[src/rtl/spi_mem_arbiter_pkg.sv]
// Shared types and constants for the SPI memory arbiter.
package spi_mem_pkg;

  localparam int DEFAULT_ADDR_W = 16;
  localparam logic [7:0] SPI_ERR_BYTE = 8'hFF;

  typedef enum logic [2:0] {
    IDLE  = 3'd0,
    ISSUE = 3'd1,
    WAIT  = 3'd2,
    DRAIN = 3'd3,
    GAP   = 3'd4
  } arb_state_e;

endpackage

[src/rtl/spi_mem_arbiter_rr_arb2.sv]
// Two-way round-robin picker; last_grant is held by the parent.
module rr_arb2 (
  input  logic [1:0] req,
  input  logic       last_grant,
  output logic [1:0] grant
);

  always_comb begin
    grant = 2'b00;
    unique case (req)
      2'b01:   grant = 2'b01;
      2'b10:   grant = 2'b10;
      2'b11:   grant = last_grant ? 2'b01 : 2'b10;
      default: grant = 2'b00;
    endcase
  end

endmodule

[src/rtl/spi_mem_arbiter.sv]
// Arbitrates two read requesters onto one spi_read_byte master, with
// a CS-high gap between transactions and a timeout on a stalled master.
module spi_mem_arbiter
  import spi_mem_pkg::*;
#(
  parameter int ADDR_W     = DEFAULT_ADDR_W,
  parameter int GAP_CYCLES = 2,
  parameter int TIMEOUT    = 64
) (
  input  logic              clk,
  input  logic              rst_n,
  input  logic              ena,
  input  logic              req0,
  input  logic [ADDR_W-1:0] addr0,
  output logic              gnt0,
  output logic              rvalid0,
  input  logic              req1,
  input  logic [ADDR_W-1:0] addr1,
  output logic              gnt1,
  output logic              rvalid1,
  output logic [7:0]        rdata,
  output logic              rerr,
  output logic              m_start,
  output logic [ADDR_W-1:0] m_addr,
  input  logic              m_busy,
  input  logic              m_done,
  input  logic [7:0]        m_data
);

  localparam int TO_W  = $clog2(TIMEOUT + 1);
  localparam int GAP_W = (GAP_CYCLES > 0) ? $clog2(GAP_CYCLES + 1) : 1;
  localparam logic [TO_W-1:0]  TO_LAST  = TO_W'(TIMEOUT - 1);
  localparam logic [GAP_W-1:0] GAP_LAST = GAP_W'((GAP_CYCLES > 0) ? GAP_CYCLES - 1 : 0);

  arb_state_e        state_q, state_d;
  logic              run_q;
  logic              last_grant_q;
  logic              owner_q;
  logic              rvalid_q;
  logic [TO_W-1:0]   to_cnt_q;
  logic [GAP_W-1:0]  gap_cnt_q;
  logic [1:0]        req_m;
  logic [1:0]        pick;
  logic              grant_ok;
  logic              done_hit;
  logic              timeout_hit;

  // A port still receiving its result this cycle is not re-granted.
  assign req_m = {req1, req0} & ~{rvalid1, rvalid0};

  rr_arb2 u_rr (
    .req        (req_m),
    .last_grant (last_grant_q),
    .grant      (pick)
  );

  assign rvalid0 = rvalid_q & ~owner_q;
  assign rvalid1 = rvalid_q &  owner_q;

  always_ff @(posedge clk or negedge rst_n) begin
    if (!rst_n) state_q <= IDLE;
    else        state_q <= state_d;
  end

  always_comb begin
    state_d     = state_q;
    grant_ok    = 1'b0;
    gnt0        = 1'b0;
    gnt1        = 1'b0;
    m_start     = 1'b0;
    done_hit    = 1'b0;
    timeout_hit = 1'b0;
    unique case (state_q)
      IDLE: begin
        // run_q keeps grants quiet while rst_n is asserted.
        grant_ok = run_q && ena && !m_busy;
        gnt0     = grant_ok && pick[0];
        gnt1     = grant_ok && pick[1];
        if (gnt0 || gnt1) state_d = ISSUE;
      end
      ISSUE: begin
        m_start = 1'b1;
        state_d = WAIT;
      end
      WAIT: begin
        if (m_done) begin
          done_hit = 1'b1;
          if (GAP_CYCLES == 0) state_d = IDLE;
          else                 state_d = GAP;
        end else if (to_cnt_q >= TO_LAST) begin
          timeout_hit = 1'b1;
          state_d     = DRAIN;
        end
      end
      DRAIN: begin
        if (!m_busy) begin
          if (GAP_CYCLES == 0) state_d = IDLE;
          else                 state_d = GAP;
        end
      end
      GAP: begin
        if (gap_cnt_q == GAP_LAST) state_d = IDLE;
      end
      default: state_d = IDLE;
    endcase
  end

  always_ff @(posedge clk or negedge rst_n) begin
    if (!rst_n) begin
      run_q        <= 1'b0;
      last_grant_q <= 1'b1;
      owner_q      <= 1'b0;
      rvalid_q     <= 1'b0;
      m_addr       <= '0;
      rdata        <= '0;
      rerr         <= 1'b0;
      to_cnt_q     <= '0;
      gap_cnt_q    <= '0;
    end else begin
      run_q    <= 1'b1;
      rvalid_q <= done_hit || timeout_hit;

      if (gnt0) begin
        m_addr       <= addr0;
        owner_q      <= 1'b0;
        last_grant_q <= 1'b0;
      end else if (gnt1) begin
        m_addr       <= addr1;
        owner_q      <= 1'b1;
        last_grant_q <= 1'b1;
      end

      // Counts cycles since ISSUE so the error pulse lands TIMEOUT cycles after start.
      if (state_q == ISSUE)     to_cnt_q <= TO_W'(1);
      else if (state_q == WAIT) to_cnt_q <= to_cnt_q + 1'b1;

      if (done_hit) begin
        rdata <= m_data;
        rerr  <= 1'b0;
      end else if (timeout_hit) begin
        rdata <= SPI_ERR_BYTE;
        rerr  <= 1'b1;
      end

      if (state_q == GAP) gap_cnt_q <= gap_cnt_q + 1'b1;
      else                gap_cnt_q <= '0;
    end
  end

endmodule
[config.mk]
export PLATFORM = ihp-sg13g2
export DESIGN_NAME = spi_mem_arbiter
export DESIGN_NICKNAME = d
export VERILOG_FILES = /design/src/rtl/spi_mem_arbiter_pkg.sv /design/src/rtl/spi_mem_arbiter_rr_arb2.sv /design/src/rtl/spi_mem_arbiter.sv
export SDC_FILE = /design/constraint.sdc
export NUM_CORES = 1
export LEC_CHECK = 0
export BUFFER_PORTS_ARGS = -buffer_cell sg13g2_buf_2
export CAP_MARGIN = 15
export CORE_MARGIN = 20
export CORE_UTILIZATION = 50
export CTS_CLUSTER_SIZE = 8
export DETAILED_ROUTE_END_ITERATION = 10
export PLACE_DENSITY = 0.85
export SKIP_LAST_GASP = 1
export SYNTH_ARGS = -nofsm -noshare
export SYNTH_HDL_FRONTEND = slang
export SYNTH_SLANG_ARGS = --single-unit
export TNS_END_PERCENT = 20
[constraint.sdc]
create_clock -name clk -period 1.2 [get_ports clk]
set_input_delay 0.24 -clock clk [delete_from_list [all_inputs] [get_ports clk]]
set_output_delay 0.24 -clock clk [all_outputs]
set_load 0.03 [all_outputs]
[ihp-sg13g2_excerpts/config.mk]
# Some lines of ihp-sg13g2/config.mk
# The design's config.mk overrides what is set with ?=.
export DONT_USE_CELLS += \
sg13g2_lgcp_1 \
sg13g2_sighold \
sg13g2_slgcp_1 \
sg13g2_dfrbp_2
export IO_PLACER_V ?= Metal2
export IO_PLACER_H ?= Metal3
export CORE_MARGIN ?= 17.5
export PLACE_DENSITY ?= 0.65
export MIN_ROUTING_LAYER    ?= Metal2
export MAX_ROUTING_LAYER    ?= Metal5
[ihp-sg13g2_excerpts/tech.lef]
# Some lines of ihp-sg13g2/lef/sg13g2_tech.lef
LAYER Metal1
  TYPE ROUTING ;
  DIRECTION HORIZONTAL ;
  PITCH 0.42 ;
  WIDTH 0.16 ;
END Metal1
LAYER Metal2
  TYPE ROUTING ;
  DIRECTION VERTICAL ;
  PITCH 0.48 ;
  WIDTH 0.20 ;
END Metal2
LAYER Metal3
  TYPE ROUTING ;
  DIRECTION HORIZONTAL ;
  PITCH 0.42 ;
  WIDTH 0.20 ;
END Metal3
LAYER Metal4
  TYPE ROUTING ;
  DIRECTION VERTICAL ;
  PITCH 0.48 ;
  WIDTH 0.20 ;
END Metal4
LAYER Metal5
  TYPE ROUTING ;
  DIRECTION HORIZONTAL ;
  PITCH 0.42 ;
  WIDTH 0.20 ;
END Metal5
# Some lines of ihp-sg13g2/lef/sg13g2_stdcell.lef
SITE CoreSite
  CLASS CORE ;
  SIZE 0.48 BY 3.78 ;
END CoreSite
[ihp-sg13g2_excerpts/setRC.tcl]
# Some lines of ihp-sg13g2/setRC.tcl
# Resistance in kohm and capacitance in pF, per um of wire. Final timing uses extracted values instead.
set_layer_rc -layer Metal2 -resistance 2.53519E-03 -capacitance 1.69121E-04
set_layer_rc -layer Metal3 -resistance 1.54329E-03 -capacitance 1.82832E-04
set_layer_rc -layer Metal4 -resistance 6.31424E-04 -capacitance 1.66454E-04
set_layer_rc -layer Metal5 -resistance 6.84051E-04 -capacitance 8.57431E-05
set_wire_rc -signal -resistance 2.07259E-03 -capacitance 1.73072E-04
set_wire_rc -clock -resistance 2.48603E-03 -capacitance 1.44812E-04
[ihp-sg13g2_excerpts/cells.lib]
/* Parts of the Liberty data used for synthesis and timing (excerpt, values as in the source).
   Cells: for some kinds of gate, the type with the most total area after synthesis (run 1). Some
   cells of the worst setup path after synthesis (run 1) are included. Some of that path's arcs have
   their delay table, with only the index points near the path's slews and loads. The other tables
   are samples, cut to their first index points. Other cells, attributes and tables are omitted. */
/* ihp-sg13g2/lib/sg13g2_stdcell_typ_1p20V_25C.lib */
library (sg13g2_stdcell_typ_1p20V_25C) {
  delay_model : table_lookup;
  capacitive_load_unit (1,pf);
  leakage_power_unit : "1pW";
  time_unit : "1ns";
  voltage_unit : "1V";
  nom_temperature : 25;
  nom_voltage : 1.2;
  operating_conditions (sg13g2_stdcell_typ_1p20V_25C) {
    process : 1;
    temperature : 25;
    voltage : 1.2;
  }
  power_lut_template (POWER_7x7ds1) {
    variable_1 : input_transition_time;
    variable_2 : total_output_net_capacitance;
  }
  lu_table_template (TIMING_DELAY_7x7ds1) {
    variable_1 : input_net_transition;
    variable_2 : total_output_net_capacitance;
  }
  power_lut_template (passive_POWER_7x1ds1) {
    variable_1 : input_transition_time;
  }
  cell (sg13g2_a22oi_1) {
    area : 10.8486;
    cell_leakage_power : 138.865;
    pin (Y) {
      direction : "output";
      function : "!((A1*A2)+(B1*B2))";
      max_capacitance : 0.3;
    }
    pin (A1) {
      direction : "input";
      capacitance : 0.00310361;
    }
    pin (A2) {
      direction : "input";
      capacitance : 0.00309569;
    }
    pin (B1) {
      direction : "input";
      capacitance : 0.00303787;
    }
    pin (B2) {
      direction : "input";
      capacitance : 0.00301539;
    }
  }
  cell (sg13g2_buf_1) {
    area : 7.2576;
    pin (X) {
      direction : "output";
      function : "A";
      max_capacitance : 0.3;
      timing () {
        related_pin : "A";
        timing_sense : positive_unate;
        timing_type : combinational;
        cell_rise (TIMING_DELAY_7x7ds1) {
          index_1 ("0.0966, 0.174");
          index_2 ("0.039, 0.0648");
          values ( \
            "0.192875, 0.26469", \
            "0.214343, 0.286279" \
          );
        }
      }
    }
    pin (A) {
      direction : "input";
      capacitance : 0.00226339;
    }
  }
  cell (sg13g2_dfrbpq_1) {
    area : 48.9888;
    cell_leakage_power : 510.516;
    pin (Q) {
      direction : "output";
      function : "IQ";
      max_capacitance : 0.3;
    }
    pin (CLK) {
      direction : "input";
      capacitance : 0.00276968;
      internal_power () {
        rise_power (passive_POWER_7x1ds1) {
          index_1 ("0.0186, 0.0966");
          values ( \
            "0.0110468, 0.0106605" \
          );
        }
      }
    }
    pin (D) {
      direction : "input";
      capacitance : 0.00141962;
    }
    pin (RESET_B) {
      direction : "input";
      capacitance : 0.00508666;
    }
    ff (IQ,IQN) {
      clear : "RESET_B'";
      clocked_on : "CLK";
      next_state : "D";
    }
  }
  cell (sg13g2_inv_1) {
    area : 5.4432;
    cell_leakage_power : 63.0032;
    pin (Y) {
      direction : "output";
      function : "!(A)";
      max_capacitance : 0.3;
      timing () {
        related_pin : "A";
        timing_sense : negative_unate;
        timing_type : combinational;
        cell_rise (TIMING_DELAY_7x7ds1) {
          index_1 ("0.0186, 0.0966, 0.174");
          index_2 ("0.001, 0.0234");
          values ( \
            "0.0205647, 0.0848969", \
            "0.0398334, 0.127379", \
            "0.0494593, 0.16103" \
          );
        }
      }
    }
    pin (A) {
      direction : "input";
      capacitance : 0.00286745;
    }
  }
  cell (sg13g2_nand4_1) {
    area : 10.8864;
    pin (Y) {
      direction : "output";
      function : "!(A*B*C*D)";
      max_capacitance : 0.3;
      timing () {
        related_pin : "C";
        timing_sense : negative_unate;
        timing_type : combinational;
        cell_fall (TIMING_DELAY_7x7ds1) {
          index_1 ("0.0186, 0.0966");
          index_2 ("0.001, 0.0234");
          values ( \
            "0.0791897, 0.257114", \
            "0.10484, 0.287102" \
          );
        }
      }
    }
    pin (A) {
      direction : "input";
      capacitance : 0.00287103;
    }
    pin (B) {
      direction : "input";
      capacitance : 0.00301034;
    }
    pin (C) {
      direction : "input";
      capacitance : 0.00302907;
    }
    pin (D) {
      direction : "input";
      capacitance : 0.00299934;
    }
  }
  cell (sg13g2_nor2_1) {
    area : 7.2576;
    cell_leakage_power : 82.9235;
    pin (Y) {
      direction : "output";
      function : "!(A+B)";
      max_capacitance : 0.3;
    }
    pin (A) {
      direction : "input";
      capacitance : 0.00304068;
    }
    pin (B) {
      direction : "input";
      capacitance : 0.00291906;
    }
  }
  cell (sg13g2_nor3_1) {
    area : 9.072;
    pin (Y) {
      direction : "output";
      function : "!(A+B+C)";
      max_capacitance : 0.3;
      timing () {
        related_pin : "B";
        timing_sense : negative_unate;
        timing_type : combinational;
        cell_rise (TIMING_DELAY_7x7ds1) {
          index_1 ("0.0966, 0.174");
          index_2 ("0.001, 0.0234, 0.039");
          values ( \
            "0.0964829, 0.298894, 0.436026", \
            "0.112423, 0.325133, 0.462346" \
          );
        }
      }
    }
    pin (A) {
      direction : "input";
      capacitance : 0.00301098;
    }
    pin (B) {
      direction : "input";
      capacitance : 0.00302226;
    }
    pin (C) {
      direction : "input";
      capacitance : 0.00289876;
    }
  }
  cell (sg13g2_o21ai_1) {
    area : 9.072;
    cell_leakage_power : 126.64;
    pin (Y) {
      direction : "output";
      function : "!((A1+A2)*B1)";
      max_capacitance : 0.3;
      internal_power () {
        related_pin : "B1";
        rise_power (POWER_7x7ds1) {
          index_1 ("0.0186, 0.0966, 0.174");
          index_2 ("0.001, 0.0234, 0.039");
          values ( \
            "0.00172614, 0.00224959, 0.00224182", \
            "0.00156982, 0.00200902, 0.00204874", \
            "0.00172095, 0.00186158, 0.00200056" \
          );
        }
      }
    }
    pin (A1) {
      direction : "input";
      capacitance : 0.00337155;
    }
    pin (A2) {
      direction : "input";
      capacitance : 0.0033406;
    }
    pin (B1) {
      direction : "input";
      capacitance : 0.00320963;
    }
  }
}
* Word level (Yosys, flattened, before mapping) *
Index checks and enable logic that the tools add are counted.

word-level totals
  register bits after elaboration = 41
  bits of input ports = 47
  output and inout bits = 30
  logic and storage cells = 69

operators by class
  add/subtract/negate cells = 2
  magnitude comparators = 1
  eq/ne operators = 12
  multiplexer cells = 27
  bitwise gates (word level) = 5
  reduce and logical (&&, ||, !) cells = 12

operator list
  operator                                                                              number
  16-bit two-way mux                                                                    2
  8-bit two-way mux                                                                     2
  3-bit two-way mux                                                                     5
  3-bit case mux with 5 select lines                                                    1
  7-bit two-way mux                                                                     2
  1-bit two-way mux                                                                     12
  7-bit by 1-bit adder with 7-bit output (second input constant)                        1
  7-bit by 6-bit greater-or-equal comparator with 1-bit output (second input constant)  1
  3-bit by 2-bit equality test with 1-bit output (second input constant)                2
  2-bit inequality test (second input constant)                                         3
  2-bit case mux with 3 select lines                                                    1
  2-bit nonzero test                                                                    3
  2-bit by 1-bit equality test with 1-bit output (second input constant)                2
  2-bit equality test (second input constant)                                           2
  1-bit logical AND                                                                     4
  2-bit two-way mux                                                                     2
  4-bit AND reduction                                                                   1
  3-bit by 1-bit equality test with 1-bit output (second input constant)                1
  3-bit equality test (second input constant)                                           1
  3-bit zero test                                                                       1
  3-bit inequality test (second input constant)                                         1
  2-bit by 1-bit adder with 2-bit output (second input constant)                        1
  1-bit AND                                                                             2
  2-bit AND                                                                             1
  4 further kinds                                                                       5

* Logic depth before layout (Yosys ltp) *
Gate-level depths: netlist (run 1).

  word-level depth = 10
  gate-level depth with buffers = 7
  mapped depth without buffers = 5

* By module *
Synthesis (run 1) repeated with hierarchy kept, for this count alone.

unflattened totals
  cell total of the unflattened synthesis = 236
  area total of the unflattened synthesis = 3764.6 µm²

modules (own cells, without submodules)
  module           times used  cells an instance  area each (µm²)
  spi_mem_arbiter  1           232                3731.9
  rr_arb2          1           4                  32.7

* Worst setup path after synthesis (run 1) *
OpenSTA, ideal clock, no wires.

  kind = input-to-reg
  start = in m_busy
  end = reg m_addr[10]
  arrival time = 1.019 ns
  required time = 1.073 ns
  setup slack = 0.054 ns
  cell stages on the path = 6
  cells stage by stage = inv_1 > nand4_1 > nor3_1 > buf_1 > a22oi_1 > o21ai_1

between the ends
  cells in the longest elaborated chain, start to end = 5
  elaborated cells on any way between the ends = 8
  classes of those cells = 3 x mux; 5 x reduce/logical

ends and longest elaborated chain
  what                                                             line                    text
  start: declaration                                               spi_mem_arbiter.sv:25   input logic m_busy,
  1-bit zero test *                                                -
  1-bit logical AND *                                              spi_mem_arbiter.sv:76   grant_ok = run_q && ena && !m_busy;
  1-bit logical AND *                                              spi_mem_arbiter.sv:77   gnt0 = grant_ok && pick[0];
  1-bit two-way mux *                                              spi_mem_arbiter.sv:73   unique case (state_q)
  named net gnt0                                                   spi_mem_arbiter.sv:15   output logic gnt0,
  16-bit two-way mux / 2-bit nonzero test (equally long branches)  -
  end signal: assignment                                           spi_mem_arbiter.sv:124  m_addr <= addr0;
  end signal: assignment                                           spi_mem_arbiter.sv:128  m_addr <= addr1;
  end: declaration                                                 spi_mem_arbiter.sv:24   output logic [ADDR_W-1:0] m_addr,

The timed path passes the listed nets; every way through them passes the cells marked *.
A chain may end at the register's enable or synchronous reset.

* Worst setup path in the final report (run 1) *
  start = reg state_q[0]
  end = out gnt1

between the ends
  cells in the longest elaborated chain, start to end = 2

ends and longest elaborated chain
  what                      line                   text
  start: declaration        spi_mem_arbiter.sv:35  arb_state_e state_q, state_d;
  start signal: assignment  spi_mem_arbiter.sv:62  else state_q <= state_d;
  3-bit zero test           spi_mem_arbiter.sv:73
  1-bit two-way mux         spi_mem_arbiter.sv:73
  end: declaration          spi_mem_arbiter.sv:19  output logic gnt1,

Every way passes these cells.

* Cells and area after synthesis (run 1), for the excerpt's cell types *
instances and area
  cell type                      number  area (µm²)
  dfrbpq_1                       41      2008.5
  o21ai_1                        24      217.7
  a22oi_1                        19      206.1
  inv_1                          36      196.0
  nor2_1                         19      137.9
  nor3_1                         6       54.4
  buf_1                          6       43.5
  nand4_1                        1       10.9
  types not in the excerpt (15)  49      491.7
  all cells                      201     3366.8

* Cell delays on the worst setup path before layout (run 1) *
OpenSTA, ideal clock, no wires.

start of the path
  kind = input-to-reg
  arrival at the input port = 0.2400 ns

arcs
  cell type  arc    edge in and out  slew at the input (ns)  load capacitance (pF)  arc delay (ns)
  inv_1      A->Y   fall->rise       0.0000                  0.0031                 0.0216
  nand4_1    C->Y   rise->fall       0.0172                  0.0118                 0.1648
  nor3_1     B->Y   fall->rise       0.1647                  0.0070                 0.1676
  buf_1      A->X   rise->rise       0.1397                  0.0574                 0.2562
  a22oi_1    A2->Y  rise->fall       0.2413                  0.0031                 0.1236
  o21ai_1    B1->Y  fall->rise       0.0750                  0.0014                 0.0451

end of the path
  arrival time = 1.0189 ns
  required time = 1.0731 ns
  setup slack = 0.0542 ns

==> results of run 1 <==
-- area by class of cell --
class                   instances  area, um^2  share of cell area [%]
inverters                      36       203.2                   4.475
clock buffers                   9       130.6                   2.877
flip-flops and latches         41        2014                   44.35
multi-input cells             115        1101                   24.25
clock inverters                 7       38.10                  0.8390
repair buffers                109        1047                   23.05
tie cells                       1       7.258                  0.1598
-- worst max-delay path: stages, from the launching register on --
cell and delay (ns):
dfrbpq_2 0.20, inv_4 0.03, nand4_1 0.09, buf_4 0.11, nor4_2 0.13, buf_2 0.13, buf_8 0.08
-- registers in the layout (all words and copies together), names as in the netlist --
| register | count |
|---|---|
| owner_q | 1 |
| state_q | 3 |
| run_q | 1 |
| rerr | 1 |
| gap_cnt_q | 2 |
| m_addr | 16 |
| last_grant_q | 1 |
| rvalid_q | 1 |
| rdata | 8 |
| to_cnt_q | 7 |
-- cells by family (layout without fill, tap and decap cells) --
kind of cell / count (synthesis) / after routing / synth area share [%]
other cells: 1 / 1 / 0.2156
simple gates: 52 / 52 / 13.20
xor+xnor: 7 / 7 / 3.018
flops: 41 / 41 / 59.66
compound gates: 56 / 56 / 16.09
buf+inv: 44 / 161 / 7.814
-- metal layers --
layer / global-route usage [%] / vias up / part of all wire (%) / routed length, um
Metal1: - / 925 / - / -
Metal2: 18.34 / 772 / 55 / 4205
Metal3: 11.44 / 40 / 43 / 3266
Metal4: 0 / 0 / 2.2 / 166
Metal5: 0 / - / 0 / 0
-- final timing paths --
path / from / to / slack, ns / cells after the start
hold / removal: m_data[6] / rdata[6]$_DFFE_PN0P_ / 0.19 / 3
hold reg to reg: state_q[2]$_DFFE_PN0P_ / state_q[1]$_DFFE_PN0P_ / 0.29 / 1
setup / recovery: state_q[0]$_DFFE_PN0P_ / gnt1 / -0.04 / 6
setup reg to reg: state_q[0]$_DFFE_PN0P_ / rdata[2]$_DFFE_PN0P_ / 0.03 / 6
max in group asynchronous: rst_n / run_q$_DFF_PN0_ / 0.63 / 3
min in group asynchronous: rst_n / rdata[0]$_DFFE_PN0P_ / 0.25 / 1
-- power by group --
| group | total, mW | switching (mW) | internal (mW) |
|---|---|---|---|
| clock | 0.613 | 0.320 | 0.293 |
| combinational | 1.12 | 0.678 | 0.437 |
| sequential | 2.62 | 0.164 | 2.45 |
| total | 4.34 | 1.16 | 3.18 |
-- cells in the final DEF (no fill, tap or decap), types with 3 or more instances in the layout --
master,Yosys,routed
nand2_1,7,6
xnor2_1,3,3
buf_2,1,80
nor3_1,6,5
buf_4,1,13
inv_1,36,41
nor2_1,19,19
o21ai_1,24,24
buf_1,6,20
dfrbpq_1,41,38
xor2_1,4,4
buf_8,0,5
a21oi_1,13,13
nand2b_1,8,8
dfrbpq_2,0,3
a22oi_1,19,19
nand3_1,5,5
-- repair_timing --
| item | CTS | global route |
|---|---|---|
| gates cloned | 0 | 0 |
| setup buffers | 10 | 3 |
| setup endpoints to repair | 20 | 30 |
| hold endpoints to repair | 0 | 0 |
| pin swaps | 1 | 1 |
| hold buffers | 0 | 0 |
| resized for setup | 8 | 9 |
==> impl_metrics.ini, run 1 <==
[grt]
antenna_found_initial = 0
grt_overflow = 0
grt_start_max_net_pins = 9
grt_util_all_layers_pct = 7.237
grt_pass1_wl_um = 11510
grt_pass1_vias = 1823

[floorplanning]
die_area_um2 = 14900
pin_count = 77
n_tap_cell = 0
rows = 21
die_h_um = 122.1
core_um2 = 6477
die_w_um = 122.1
initial_core_util_pct = 51.99

[sta]
rsz0062_at_grt = yes
layout_min_cycle_time_ns = 1.243
max_freq_mhz = 804.3
setup-tns-final_ns = -0.04334
fin_skew_ns = 0.004758
min_period_over_period_pct = 103.6
fin_ws_ns = -0.04334
maxSlewHeadroom_pct = 89.89
maxSlewViolCount = 0
worst_pin_slew_ns = 0.2534
drv_fanout = 0
finalSetupViolCount = 1
finalHoldViolations = 0
hold_slack_ns = 0.1917

[cts]
ctsRootBufferMaster = buf_4
cts.path.max_buffers = 2
worstSkewPairLatency_ns = 0.23
numCtsBuffers = 9
htreeDepth = 3
clkTransAtPathRegs_ns = 0.05
clock-sinks = 41
cts_tree = built

[layout]
design_area_um2 = 4541
final_core_util_pct = 70.11
instances_no_fill = 318
area_growth_pct = 34.86
diodes = 0
drive_gt1_share_pct = 33.65
nFillCells = 303
fin_nets = 360

[synthesis]
syn_inst = 201
yosys_warnings = 1
synthTopCellsByCount = dfrbpq_1 (41), inv_1 (36), o21ai_1 (24), a22oi_1 (19), nor2_1 (19)
synth.most_common_cell = dfrbpq_1
synth-seq-cells = 41
synth_cell_types = 23
syn_nets = 248
yosysTopAreaCell = dfrbpq_1
synth_area_leaders = dfrbpq_1 (60%), o21ai_1 (6.5%), a22oi_1 (6.1%)
synthFlopType = dfrbpq_1
synth_area_um2 = 3368
syn_area_per_cell_um2 = 16.75
yosys.area.top_type_share_pct = 59.66
yosysSeqAreaShare_pct = 59.66

[routing]
drc = 0
post_drt_via_cell_ratio = 5.462
dr.pass1.iters = 4
vias = 1737
drt-initial-drc-count = 76
wl_per_cell_um = 24.02
ant_nets = 0
routed_wl_um = 7638

[placement]
place_area_um2 = 4206
hpwl_um = 5892
gp_congestion = 0.5466
place_ws_ns = -0.1623
placed_cells = 291
port_buffers = 76

[power_and_ir_drop]
powerDensity_nw_per_um2 = 956.6
p_leak_nw = 151.5
total_power_mw = 4.345
peakVddDrop_v = 0.009115

[critical_path]
critPathKind = register to output pin
start_kind = register
worst-path-max-fanout = 3
crit_arrival_ns = 1.00
crit_path_end_kind = output pin
crit_required_ns = 0.96

[status]
failed_checks = setup timing
status = finished with violations

[run]
drv_cap = 0

[min_path]
hp-class = primary input to register
Power figures use the tool's default switching activity.
==> inputs of run 2 (changes only) <==
--- a/config.mk
+++ b/config.mk
@@ -5,6 +5,7 @@
 export SDC_FILE = /design/constraint.sdc
 export NUM_CORES = 1
 export LEC_CHECK = 0
+export ABC_AREA = 1
 export BUFFER_PORTS_ARGS = -buffer_cell sg13g2_buf_2
 export CAP_MARGIN = 15
 export CORE_MARGIN = 20
@@ -12,6 +13,7 @@
 export CTS_CLUSTER_SIZE = 8
 export DETAILED_ROUTE_END_ITERATION = 10
 export PLACE_DENSITY = 0.85
+export RECOVER_POWER = 50
 export SKIP_LAST_GASP = 1
 export SYNTH_ARGS = -nofsm -noshare
 export SYNTH_HDL_FRONTEND = slang
==> impl_metrics.ini, run 2 <==
[critical_path]
reg2reg_depth = 10
rr_endpoint = m_addr[3]$_DFFE_PN0P_
crit_required_ns = 0.96
crit_buf_inv = 1
critPathKind = register to output pin
worst-path-max-fanout = 3
crit_chain = nand2_1 > nand2_1 > nor2_2 > nand2_2 > nor2_2 > buf_8
path_depth = 6
crit_path_top_delay_cell = dfrbpq_2
rrSetupSlack_ns = 0.07
start_kind = register
crit_path_max_incr_delay_ns = 0.20
crit_path_end_kind = output pin
crit_arrival_ns = 0.91
reg2reg_from = owner_q$_DFFE_PN0P_
cp_top_family = simple AND/OR/NAND/NOR gates

[floorplanning]
initial_core_util_pct = 51.94
die_area_um2 = 14950
die_h_um = 122.3
rows = 21
pin_count = 77
n_tap_cell = 0
core_um2 = 6516
die_w_um = 122.3

[sta]
worst_pin_slew_ns = 0.2205
fin_skew_ns = 0.004945
fin_ws_ns = 0.05354
maxSlewViolCount = 0
rsz0062_at_grt = yes
drv_fanout = 0
finalHoldViolations = 0
finalSetupViolCount = 0
max_freq_mhz = 872.3
min_period_over_period_pct = 95.54
maxSlewHeadroom_pct = 91.20
layout_min_cycle_time_ns = 1.146

[cts]
htreeDepth = 3
clkTransAtPathRegs_ns = 0.05
cts.path.max_buffers = 2
hold_buffers = 0
clock-sinks = 41
ctsRootBufferMaster = buf_4
cts_tree = built
numCtsBuffers = 9
worstSkewPairLatency_ns = 0.22

[routing]
ant_nets = 0
vias = 1666
routed_wl_um = 7208
drt-initial-drc-count = 73
wl_per_cell_um = 22.88
post_drt_via_cell_ratio = 5.289
dr.pass1.iters = 4
drc = 0

[layout]
nFillCells = 323
instances_no_fill = 315
diodes = 0
drive_gt1_share_pct = 31.11
final_cell_mix = buf_2 (70), inv_1 (54), dfrbpq_1 (40)
reg_top3 = m_addr: 16 flops, rdata: 8 flops, to_cnt_q: 7 flops
area_growth_pct = 29.92
final_core_util_pct = 67.47
fin_nets = 357
largest_reg_flops = 16
layout_commonest_cell = buf_2
largest-register = m_addr

[min_path]
hold_depth = 3
hold_path_end = rdata[1]$_DFFE_PN0P_
min_from = m_data[1]
hp-class = primary input to register

[synthesis]
syn_inst = 208
yosysSeqAreaShare_pct = 59.37
synthTopCellsByCount = inv_1 (47), dfrbpq_1 (41), a22oi_1 (23), nand2_1 (21), o21ai_1 (19)
synth.most_common_cell = inv_1
synth-seq-cells = 41
yosys.area.top_type_share_pct = 59.37
synthFlopType = dfrbpq_1
yosys_warnings = 1
synth_area_leaders = dfrbpq_1 (59%), inv_1 (7.6%), a22oi_1 (7.4%)
synth_area_um2 = 3384
yosysTopAreaCell = dfrbpq_1
syn_nets = 255
syn_area_per_cell_um2 = 16.27
synth_cell_types = 23

[run]
drv_cap = 0

[grt]
antenna_found_initial = 0
grt_util_all_layers_pct = 6.669
grt_start_max_net_pins = 9
grt_pass1_wl_um = 10580
grt_overflow = 0
grt_pass1_vias = 1680

[power_and_ir_drop]
powerDensity_nw_per_um2 = 1094
p_leak_nw = 161.7
peakVddDrop_v = 0.01105

[placement]
placed_cells = 297
port_buffers = 76
place_ws_ns = -0.02932
hpwl_um = 5850
gp_congestion = 0.5101

[status]
status = finished, final reports clean
[run 2: power breakdown]
part           switching, mW  internal, mW
registers              0.172          2.57
clock network          0.315         0.293
logic                  0.939         0.519
[run 2: timing repair]
item,CTS,global route
setup buffers,2,0
endpoints found under the setup margin,2,26
pin swaps,2,3
gates resized for setup,1,15
[run 2: layer usage]
| metal | routed length [um] | vias up | share of wire (%) | global-route usage, % |
|---|---|---|---|---|
| Metal1 | - | 921 | - | - |
| Metal2 | 4330 | 706 | 60 | 18.95 |
| Metal3 | 2593 | 39 | 36 | 8.960 |
| Metal4 | 284 | 0 | 3.9 | 0 |
| Metal5 | 0 | - | 0 | 0 |
[run 2: layout make-up]
| class | instances | area (um^2) | share of cell area, % |
|---|---|---|---|
| clock buffer | 9 | 130.6 | 2.972 |
| timing repair buffer | 95 | 865.5 | 19.69 |
| sequential | 41 | 2010 | 45.73 |
| clock inverter | 7 | 38.10 | 0.8667 |
| inverter | 49 | 274.0 | 6.232 |
| tie | 1 | 7.258 | 0.1651 |
| multi-input combinational | 113 | 1070 | 24.35 |
[run 2: stage by stage]
stage	total power [mW]	area, um^2	TNS [ns]	hold slack (ns)
floorplan	3.658	3384	0	0.2560
global placement	4.190	4169	0	0.2669
detailed placement	4.238	4169	-0.09706	0.2721
CTS	4.845	4358	-0.5687	0.1819
global route	5.054	4396	-0.03154	0.1700
finish	4.809	4396	0	0.1865
[run 2: tightest hold or removal path, cell delays in order]
cell and delay [ns]:
buf_2 0.06, inv_1 0.03, a22oi_1 0.05
[run 2: worst max path at each step]
| stage | start | end | slack (ns) |
|---|---|---|---|
| global route | state_q[2]$_DFFE_PN0P_ | to_cnt_q[4]$_DFFE_PN0P_ | -0.02 |
| floorplan | state_q[0]$_DFFE_PN0P_ | state_q[1]$_DFFE_PN0P_ | 0.009 |
| finish | owner_q$_DFFE_PN0P_ | gnt1 | 0.05 |
| CTS | owner_q$_DFFE_PN0P_ | gnt0 | -0.08 |
| detailed placement | m_busy | m_addr[3]$_DFFE_PN0P_ | -0.03 |
| global placement | m_busy | m_addr[6]$_DFFE_PN0P_ | 0.07 |
[run 2: cells by family (layout without fill, tap and decap cells)]
| family | Yosys count | count (layout) | share of synthesized area (%) |
|---|---|---|---|
| flops | 41 | 41 | 59.37 |
| xor+xnor | 2 | 2 | 0.8581 |
| simple gates | 61 | 61 | 15.29 |
| buf+inv | 53 | 160 | 9.547 |
| compound gates | 50 | 50 | 14.72 |
| other cells | 1 | 1 | 0.2145 |
==> inputs of run 3 (changes only) <==
==> constraint.sdc (replaced) <==
create_clock -name clk -period 1.2 [get_ports clk]
set_input_delay 0.24 -clock clk [delete_from_list [all_inputs] [get_ports clk]]
set_output_delay 0.24 -clock clk [all_outputs]
set_load 0.1 [all_outputs]
==> impl_metrics.ini, run 3 (synthesized netlist as in run 2, its figures left out) <==
[status]
status = finished with violations
failed_checks = setup timing

[routing]
routed_wl_um = 7787
dr.pass1.iters = 4
ant_nets = 0
drt-initial-drc-count = 121
wl_per_cell_um = 24.18
vias = 1824
post_drt_via_cell_ratio = 5.665
drc = 0

[critical_path]
crit_chain = nand2_2 > nand2_1 > nor2_2 > nand2_2 > nor2_2 > buf_8 > buf_16
cp_top_family = simple AND/OR/NAND/NOR gates
crit_buf_inv = 2
critPathKind = register to output pin
crit_arrival_ns = 0.99
crit_path_top_delay_cell = dfrbpq_1
start_kind = register
rrSetupSlack_ns = 0.05
crit_required_ns = 0.96
crit_path_end_kind = output pin
worst-path-max-fanout = 3
crit_path_max_incr_delay_ns = 0.20

[sta]
maxSlewHeadroom_pct = 82.83
finalSetupViolCount = 1
drv_fanout = 0
min_period_over_period_pct = 102.2
hold_slack_ns = 0.1849
max_freq_mhz = 815.4
worst_pin_slew_ns = 0.4305
setup-tns-final_ns = -0.02634
rsz0062_at_grt = yes
finalHoldViolations = 0
fin_ws_ns = -0.02634
fin_skew_ns = 0.002471
maxSlewViolCount = 0
layout_min_cycle_time_ns = 1.226

[floorplanning]
die_h_um = 122.3
core_um2 = 6516
pin_count = 77
die_w_um = 122.3
n_tap_cell = 0
initial_core_util_pct = 51.94
die_area_um2 = 14950
rows = 21

[grt]
grt_pass1_vias = 1787
grt_overflow = 0
antenna_found_initial = 0
grt_util_all_layers_pct = 7.170
grt_pass1_wl_um = 11390
grt_start_max_net_pins = 9

[cts]
clkTransAtPathRegs_ns = 0.04
htreeDepth = 3
worstSkewPairLatency_ns = 0.22
cts.path.max_buffers = 2
ctsRootBufferMaster = buf_4
numCtsBuffers = 9
cts_tree = built
clock-sinks = 41

[power_and_ir_drop]
p_leak_nw = 154.1
peakVddDrop_v = 0.01531
powerDensity_nw_per_um2 = 1300
total_power_mw = 5.966

[layout]
largest_reg_flops = 16
final_cell_mix = buf_2 (69), inv_1 (51), dfrbpq_1 (39)
diodes = 0
drive_gt1_share_pct = 34.16
register_area_um2 = 2012
largest-register = m_addr
instances_no_fill = 322
final_core_util_pct = 70.45
nFillCells = 302
multiInputGateArea_um2 = 1085
reg_top3 = m_addr: 16 flops, rdata: 8 flops, to_cnt_q: 7 flops
area_growth_pct = 35.66
fin_nets = 364
layout_commonest_cell = buf_2

[placement]
placed_cells = 300
hpwl_um = 6043
port_buffers = 76
gp_congestion = 0.5245

[run]
drv_cap = 0

[min_path]
hp-class = primary input to register
## run 3: cell count changes in the layout (fill, tap and decap cells not counted), sizes merged
cell | previous run | this run
buf | 104 | 111
## run 3: layout make-up
| cell class | instances | area share (%) |
|---|---|---|
| Clock buffer | 9 | 2.846 |
| Timing Repair Buffer | 102 | 22.61 |
| Clock inverter | 7 | 0.8300 |
| Sequential cell | 41 | 43.83 |
| Multi-Input combinational cell | 113 | 23.64 |
| Tie cell | 1 | 0.1581 |
| Inverter | 49 | 6.087 |
## run 3: worst reg2reg max path, stage delays in order (launching register included)
cell	delay [ns]
dfrbpq_2	0.21
inv_2	0.03
nand2_2	0.04
nand2_2	0.05
nor2_2	0.07
nand2_2	0.08
nor2_2	0.08
buf_8	0.09
buf_2	0.11
buf_2	0.13
a22oi_1	0.07
o21ai_1	0.06
## run 3: worst paths after layout
| kind | startpoint | to | cells past startpoint |
|---|---|---|---|
| worst max-delay path | rvalid_q$_DFF_PN0_ | gnt1 | 7 |
| worst min-delay path | m_data[0] | rdata[0]$_DFFE_PN0P_ | 3 |
| worst max register to register | owner_q$_DFFE_PN0P_ | m_addr[1]$_DFFE_PN0P_ | 11 |
| worst min register to register | gap_cnt_q[0]$_DFF_PN0_ | gap_cnt_q[0]$_DFF_PN0_ | 1 |
| max in group asynchronous | rst_n | to_cnt_q[4]$_DFFE_PN0P_ | 2 |
| min in group asynchronous | rst_n | state_q[1]$_DFFE_PN0P_ | 1 |
## run 3: where the power goes
part / internal [mW] / switching (mW)
sequential: 2.57 / 0.199
clock: 0.293 / 0.312
combinational: 0.571 / 2.02
## run 3: routing by layer
layer   global-route usage [%]  part of all wire, %  routed length (um)
Metal3                   9.752                   37                2853
Metal4                 0.09737                  6.7                 520
Metal2                   20.12                   57                4413
Metal5                       0                    0                   0
## run 3: repair_timing
item | CTS | global route
hold buffers | 0 | 0
setup endpoints to repair | 2 | 16
gates resized for setup | 7 | 5
cloned | 0 | 0
pin swaps | 3 | 3
setup buffers | 4 | 2
## run 3: metrics by stage
stage,instance area (um^2),setup slack [ns]
after detailed placement,4349,-0.01974
after floorplan,3400,-0.02541
final,4590,-0.02634
after global placement,4349,0.06865
after global routing,4590,-0.09053
after CTS,4574,-0.003448
